File: src/rtl/hub75_pkg.sv
// Shared types for the HUB75 line loader: FSM states, BRAM read tag and address-width helper.
package hub75_pkg;

  typedef enum logic [1:0] {StIdle, StFetch, StDrain, StPresent} ll_state_e;

  // Wide enough for any practical panel width; readers compare only the low bits they need.
  localparam int unsigned TagColW = 16;

  typedef struct packed {
    logic               half;
    logic [TagColW-1:0] col;
  } rd_tag_t;

  function automatic int unsigned bram_aw(input int unsigned theta_res,
                                          input int unsigned num_rows,
                                          input int unsigned num_cols);
    return theta_res + $clog2(num_rows) + $clog2(num_cols);
  endfunction

endpackage

File: src/rtl/rd_tag_delay.sv
// Fixed-latency shift register that walks a read tag alongside an in-flight BRAM read.
module rd_tag_delay
  import hub75_pkg::*;
#(
  parameter int unsigned Latency = 2
) (
  input  logic    clk_i,
  input  logic    rst_i,
  input  logic    valid_i,
  input  rd_tag_t tag_i,
  output logic    valid_o,
  output rd_tag_t tag_o
);

  logic    [Latency-1:0] valid_q;
  rd_tag_t [Latency-1:0] tag_q;

  always_ff @(posedge clk_i or posedge rst_i) begin
    if (rst_i) begin
      valid_q <= '0;
      tag_q   <= '0;
    end else begin
      valid_q[0] <= valid_i;
      tag_q[0]   <= tag_i;
      for (int i = 1; i < Latency; i++) begin
        valid_q[i] <= valid_q[i-1];
        tag_q[i]   <= tag_q[i-1];
      end
    end
  end

  assign valid_o = valid_q[Latency-1];
  assign tag_o   = tag_q[Latency-1];

endmodule

File: src/rtl/hub75_line_loader.sv
// Fetches one upper/lower scan-line pair per address from the frame BRAM and presents it
// as a bundle over a valid/ready handshake; new slices are adopted only at frame wrap.
module hub75_line_loader
  import hub75_pkg::*;
#(
  parameter int unsigned NUM_COLS     = 64,
  parameter int unsigned NUM_ROWS     = 64,
  parameter int unsigned SCAN_RATE    = 32,
  parameter int unsigned THETA_RES    = 8,
  parameter int unsigned RGB_RES      = 9,
  parameter int unsigned BRAM_LATENCY = 2
) (
  input  logic                                            clk_in,
  input  logic                                            rst_in,
  input  logic [THETA_RES-1:0]                            theta_in,
  input  logic                                            theta_valid,
  output logic [bram_aw(THETA_RES, NUM_ROWS, NUM_COLS)-1:0] bram_addr,
  input  logic [RGB_RES-1:0]                              bram_data,
  output logic [1:0][NUM_COLS-1:0][RGB_RES-1:0]           column_data,
  output logic [$clog2(SCAN_RATE)-1:0]                    address_data,
  output logic                                            tvalid,
  input  logic                                            tready,
  output logic                                            frame_done,
  output logic                                            theta_overrun
);

  localparam int unsigned ColW  = $clog2(NUM_COLS);
  localparam int unsigned RowW  = $clog2(NUM_ROWS);
  localparam int unsigned AddrW = $clog2(SCAN_RATE);
  localparam int unsigned AW    = bram_aw(THETA_RES, NUM_ROWS, NUM_COLS);
  localparam int unsigned RdCnt = 2 * NUM_COLS;
  localparam int unsigned CntW  = $clog2(RdCnt + BRAM_LATENCY);

  ll_state_e                           state_q, state_d;
  logic [AddrW-1:0]                    addr_q, addr_d;
  logic [THETA_RES-1:0]                cur_theta_q, cur_theta_d;
  logic [THETA_RES-1:0]                pend_q, pend_d;
  logic                                pend_v_q, pend_v_d;
  logic [CntW-1:0]                     cnt_q, cnt_d;
  logic [AW-1:0]                       bram_addr_q, bram_addr_d;
  logic                                frame_done_q, frame_done_d;
  logic                                overrun_q, overrun_d;
  logic [1:0][NUM_COLS-1:0][RGB_RES-1:0] column_q;
  logic [RowW-1:0]                     row_d;
  logic                                hs, last, consume;
  logic                                tag_v_in, tag_v_out;
  rd_tag_t                             tag_in, tag_out;

  assign hs      = (state_q == StPresent) & tready;
  assign last    = (addr_q == AddrW'(SCAN_RATE - 1));
  assign consume = hs & last & pend_v_q;

  always_ff @(posedge clk_in or posedge rst_in) begin
    if (rst_in) begin
      state_q <= StIdle;
    end else begin
      state_q <= state_d;
    end
  end

  always_comb begin
    state_d = state_q;
    unique case (state_q)
      StIdle:    if (theta_valid) state_d = StFetch;
      StFetch:   if (cnt_q == CntW'(RdCnt - 1)) state_d = StDrain;
      StDrain:   if (cnt_q == CntW'(BRAM_LATENCY - 1)) state_d = StPresent;
      StPresent: if (tready) state_d = StFetch;
      default:   state_d = StIdle;
    endcase
  end

  always_comb begin
    tvalid = (state_q == StPresent);
  end

  always_comb begin
    cnt_d        = cnt_q;
    addr_d       = addr_q;
    cur_theta_d  = cur_theta_q;
    pend_d       = pend_q;
    pend_v_d     = pend_v_q;
    frame_done_d = 1'b0;
    overrun_d    = 1'b0;
    bram_addr_d  = bram_addr_q;
    row_d        = '0;

    if (state_d != state_q) begin
      cnt_d = '0;
    end else if ((state_q == StFetch) || (state_q == StDrain)) begin
      cnt_d = cnt_q + 1'b1;
    end

    // The first slice bypasses the pending register so FETCH starts right after the strobe.
    if ((state_q == StIdle) && theta_valid) begin
      cur_theta_d = theta_in;
      addr_d      = '0;
    end

    if (hs) begin
      if (last) begin
        addr_d       = '0;
        frame_done_d = 1'b1;
        if (pend_v_q) begin
          cur_theta_d = pend_q;
          pend_v_d    = 1'b0;
        end
      end else begin
        addr_d = addr_q + 1'b1;
      end
    end

    if (theta_valid && (state_q != StIdle)) begin
      pend_d    = theta_in;
      pend_v_d  = 1'b1;
      overrun_d = pend_v_q & ~consume;
    end

    // Address is loaded one cycle ahead so read k sits on bram_addr during FETCH cycle k.
    if (state_d == StFetch) begin
      row_d       = RowW'(addr_d) + (cnt_d[ColW] ? RowW'(SCAN_RATE) : RowW'(0));
      bram_addr_d = {cur_theta_d, row_d, cnt_d[ColW-1:0]};
    end
  end

  assign tag_v_in    = (state_q == StFetch);
  assign tag_in.half = cnt_q[ColW];
  assign tag_in.col  = TagColW'(cnt_q[ColW-1:0]);

  rd_tag_delay #(
    .Latency(BRAM_LATENCY)
  ) u_tag_delay (
    .clk_i  (clk_in),
    .rst_i  (rst_in),
    .valid_i(tag_v_in),
    .tag_i  (tag_in),
    .valid_o(tag_v_out),
    .tag_o  (tag_out)
  );

  always_ff @(posedge clk_in or posedge rst_in) begin
    if (rst_in) begin
      addr_q       <= '0;
      cur_theta_q  <= '0;
      pend_q       <= '0;
      pend_v_q     <= 1'b0;
      cnt_q        <= '0;
      bram_addr_q  <= '0;
      frame_done_q <= 1'b0;
      overrun_q    <= 1'b0;
      column_q     <= '0;
    end else begin
      addr_q       <= addr_d;
      cur_theta_q  <= cur_theta_d;
      pend_q       <= pend_d;
      pend_v_q     <= pend_v_d;
      cnt_q        <= cnt_d;
      bram_addr_q  <= bram_addr_d;
      frame_done_q <= frame_done_d;
      overrun_q    <= overrun_d;
      if (tag_v_out) begin
        for (int c = 0; c < NUM_COLS; c++) begin
          if (tag_out.col == TagColW'(c)) column_q[tag_out.half][c] <= bram_data;
        end
      end
    end
  end

  assign bram_addr     = bram_addr_q;
  assign column_data   = column_q;
  assign address_data  = addr_q;
  assign frame_done    = frame_done_q;
  assign theta_overrun = overrun_q;

endmodule

File: config.mk
export PLATFORM = asap7
export DESIGN_NAME = hub75_line_loader
export DESIGN_NICKNAME = d
export VERILOG_FILES = /design/src/rtl/hub75_pkg.sv /design/src/rtl/rd_tag_delay.sv /design/src/rtl/hub75_line_loader.sv
export SDC_FILE = /design/constraint.sdc
export NUM_CORES = 2
export LEC_CHECK = 0
export BUFFER_PORTS_ARGS = -buffer_cell BUFx2_ASAP7_75t_R
export CAP_MARGIN = 20
export CORE_MARGIN = 0.75
export CORE_UTILIZATION = 49
export CORNER = BC
export CTS_CLUSTER_DIAMETER = 20
export CTS_CLUSTER_SIZE = 8
export DETAILED_ROUTE_END_ITERATION = 8
export GPL_TIMING_DRIVEN = 0
export HOLD_SLACK_MARGIN = 12.0
export PLACE_DENSITY_LB_ADDON = 0.3
export SYNTH_ARGS = -nofsm -noshare
export SYNTH_HDL_FRONTEND = slang
export SYNTH_HIERARCHICAL = 1
export SYNTH_MINIMUM_KEEP_SIZE = 0
export SYNTH_SLANG_ARGS = --single-unit
File: constraint.sdc
# times in ps, capacitances in fF
create_clock -name clk_in -period 3180 [get_ports clk_in]
set_input_delay 477 -clock clk_in [delete_from_list [all_inputs] [get_ports clk_in]]
set_output_delay 477 -clock clk_in [all_outputs]
set_load 2 [all_outputs]
==> impl_metrics.tcl <==
set metrics [dict create \
    outcome "complete, no violations" \
    hold_class "flop to flop" \
    ios 1201 \
    slew_headroom_pct 55.23 \
    synth.cell_area_sq_um 815.6 \
    die_y_um 42.30 \
    ant_nets 0 \
    drtIter0Drc 1698 \
    grt_busiest_layer "M2" \
    ys_seq_area_share_pct 57.73 \
    r2r_start "u_tag_delay/tag_o[8]" \
    syn_to_final_growth_pct 27.02 \
    worst_slew_pin_slew_ps 143.3 \
    n_antenna_cell 0 \
    layout_commonest_cell "BUFx2" \
    worst_ep_required_time_ps 3281 \
    m3_usage_pct 32.38 \
    synthTopCellsByArea "DFFASRHQNx1, OA21x2, NAND2x1, INVx1, BUFx2" \
    drc 0 \
    grt_pass1_wl_mm 35.64 \
    min_path_cells 1 \
    track_usage_pct 16.56 \
    drv_slew 0 \
    drt-pass1-iter-count 5 \
    initial_utilization_pct 49.40 \
    setup_violations 0 \
    stdcell_count 8565 \
    fp.dieArea_sq_mm 0.001789 \
    seq_area_sq_um 470.8 \
    crit_arrival_ps 884 \
    cp-start-kind "primary input" \
    p_leak_nw 559.1 \
    fillers 8270 \
    pwr_density_cell_mw_per_mm2 1192 \
    clkLatencyLatePin_ps 96 \
    ctsHtreeMaxLevel 4 \
    r2r_setup_slack_ps 2853 \
    final_nets 8196 \
    routed_wl_mm 25.38 \
    drv_cap 0 \
    critical_path_class "primary input to asynchronous set/reset pin" \
    hpwl_mm 18.59 \
    rsz0062_at_grt "no" \
    ys_ff_latch 1242 \
    synth_top_area_share_pct 57.73 \
    wl_per_cell_um 2.963 \
    grt_pass1_vias 53980 \
    fmax_mhz 1276 \
    path_clk_slew_ps 7 \
    cts_tree "done" \
    layout_min_cycle_time_ps 783.5 \
    finClkSkew_ps 11.88 \
    ir_drop_uv 863.3 \
    vias 61640 \
    cts.repair.resized 0 \
    grt_max_degree 63 \
    crit_start "rst_in" \
    cts_made_buffers 173 \
    die_w_um 42.30 \
    crit_fanout 55 \
    numPortBuffers 1191 \
    worst_setup_path_end_kind "asynchronous set/reset pin" \
    hold_viol 0 \
    clock_sinks 1242 \
    dpl.cell_count 8376 \
    syn-mean-instance-area_sq_um 0.1473 \
    period_share_pct 24.64 \
    num_rows 150 \
    ys_warn_count 33 \
    m4_usage_pct 9.264 \
    core_sq_mm 0.001651 \
    cts_setup_buffers 0 \
    synth_top_area_cell "DFFASRHQNx1" \
    synth_cells 5536 \
    gp_congestion 0.6208 \
    ys_types 30 \
    layout_common_cells "BUFx2, DFFASRHQNx1, TIEHIx1, INVx1, NAND2x1" \
    reg2reg_depth 10 \
    clk_path_buf_depth 3 \
    ctsRootBufferMaster "BUFx8" \
    gr-usage-m2_pct 36.31 \
    hp-start "u_tag_delay/tag_q[14]" \
    cts_hold_buf 0 \
    multi_input_area_sq_um 247.9 \
    layout-drive-gt1-share_pct 38.56 \
    fin_total_pwr_mw 1.235 \
    overflow 0 \
    vias_per_cell 7.197 \
]
-- sequential cells by signal, summed over array words and instances, names as in the netlist --
name and cells:
bram_addr 20, column_data 1152, state_q 2, cur_theta_q 8, address_data 5, theta_overrun 1, frame_done 1, pend_q 8
cnt_q 8, u_tag_delay/tag_o 17, u_tag_delay/valid_q 2, u_tag_delay/tag_q 17, pend_v_q 1
-- power by group --
group          internal (mW)  total (mW)  leakage [nW]  switching [mW]
Sequential             0.346       0.353           125         0.00747
Clock                  0.512       0.786          60.0           0.274
Combinational         0.0259      0.0951           374          0.0689
-- per-layer routing --
layer  up-vias  wire (um)  part of all wire [%]
M7           -          0                     0
M6           0          2                0.0079
M5           8       1027                   4.0
M4        1010       4746                    19
M3        6076      11960                    47
M2       34160       7648                    30
M1       20390          -                     -
-- through the flow --
stage          utilization (%)  TNS, ps  area (sq um)  setup slack, ps  hold WS, ps
2_1_floorplan                -        0         870.2            366.0        34.25
4_1_cts                  62.74        0          1036             2474        29.13
3_5_place_dp             59.09        0         975.8             2368        34.44
5_1_grt                  62.74        0          1036             2412        32.18
3_3_place_gp             58.63  -230565         968.0           -367.7        34.34
6_report                 62.74        0          1036             2397        28.73
-- critical path, cell delays in order --
cell     delay [ps]
BUFx2            16
INVx3            34
BUFx16f          34
BUFx16f          23
BUFx16f          31
BUFx16f          30
BUFx16f          26
BUFx16f          31
BUFx16f          22
BUFx16f          25
-- kinds of logic (layout without fill, tap and decap cells) --
family                    after synthesis  after routing  synth area share [%]
xor gates and xnor gates                5              5               0.09832
buffers and inverters                1683           3087                 11.87
AOI/OAI and AO/OA                    1233           1233                 15.44
DFF                                  1242           1242                 57.73
and+or+nand+nor                      1370           1370                 14.85
other                                   3           1252               0.01609
-- cells in the mapped netlist --
cell and number:
AND3x1 10, INVx3 37, OAI21x1 14, AOI21x1 2
AO221x1 1, DFFASRHQNx1 1242, TIELOx1 1, OR4x2 2
OR4x1 26, OR3x1 31, TIEHIx1 2, OR5x1 24
NOR3x1 1, OA21x2 1172, BUFx6f 37, XNOR2x2 5
NAND2x1 1174, AND4x1 6, OR2x2 93, AO32x1 1
NOR2x1 1, INVx1 1212, BUFx12f 2, OA211x2 8
BUFx3 107, AND2x2 2, BUFx2 178, BUFx4f 110
AOI211x1 2, AO21x1 33
-- layout make-up --
| class | count | area share, % |
|---|---|---|
| flip-flops and latches | 1242 | 45.45 |
| multi-input cells | 2608 | 23.92 |
| repair buffers | 1215 | 9.124 |
| clock buffers | 178 | 5.497 |
| inverters | 1249 | 5.380 |
| tie cells | 1252 | 5.286 |
| plain buffers | 434 | 3.966 |
| well taps | 376 | 1.058 |
| clock inverters | 11 | 0.3195 |
-- path summary, 6_finish.rpt --
path                                    endpoint
min                        u_tag_delay/tag_o[14]
max in group clk_in                       tvalid
max                             column_data[589]
max reg2reg                     column_data[611]
min reg2reg                u_tag_delay/tag_o[14]
min in group asynchronous               cnt_q[2]
No activity file was read; power rests on OpenSTA's default activity.
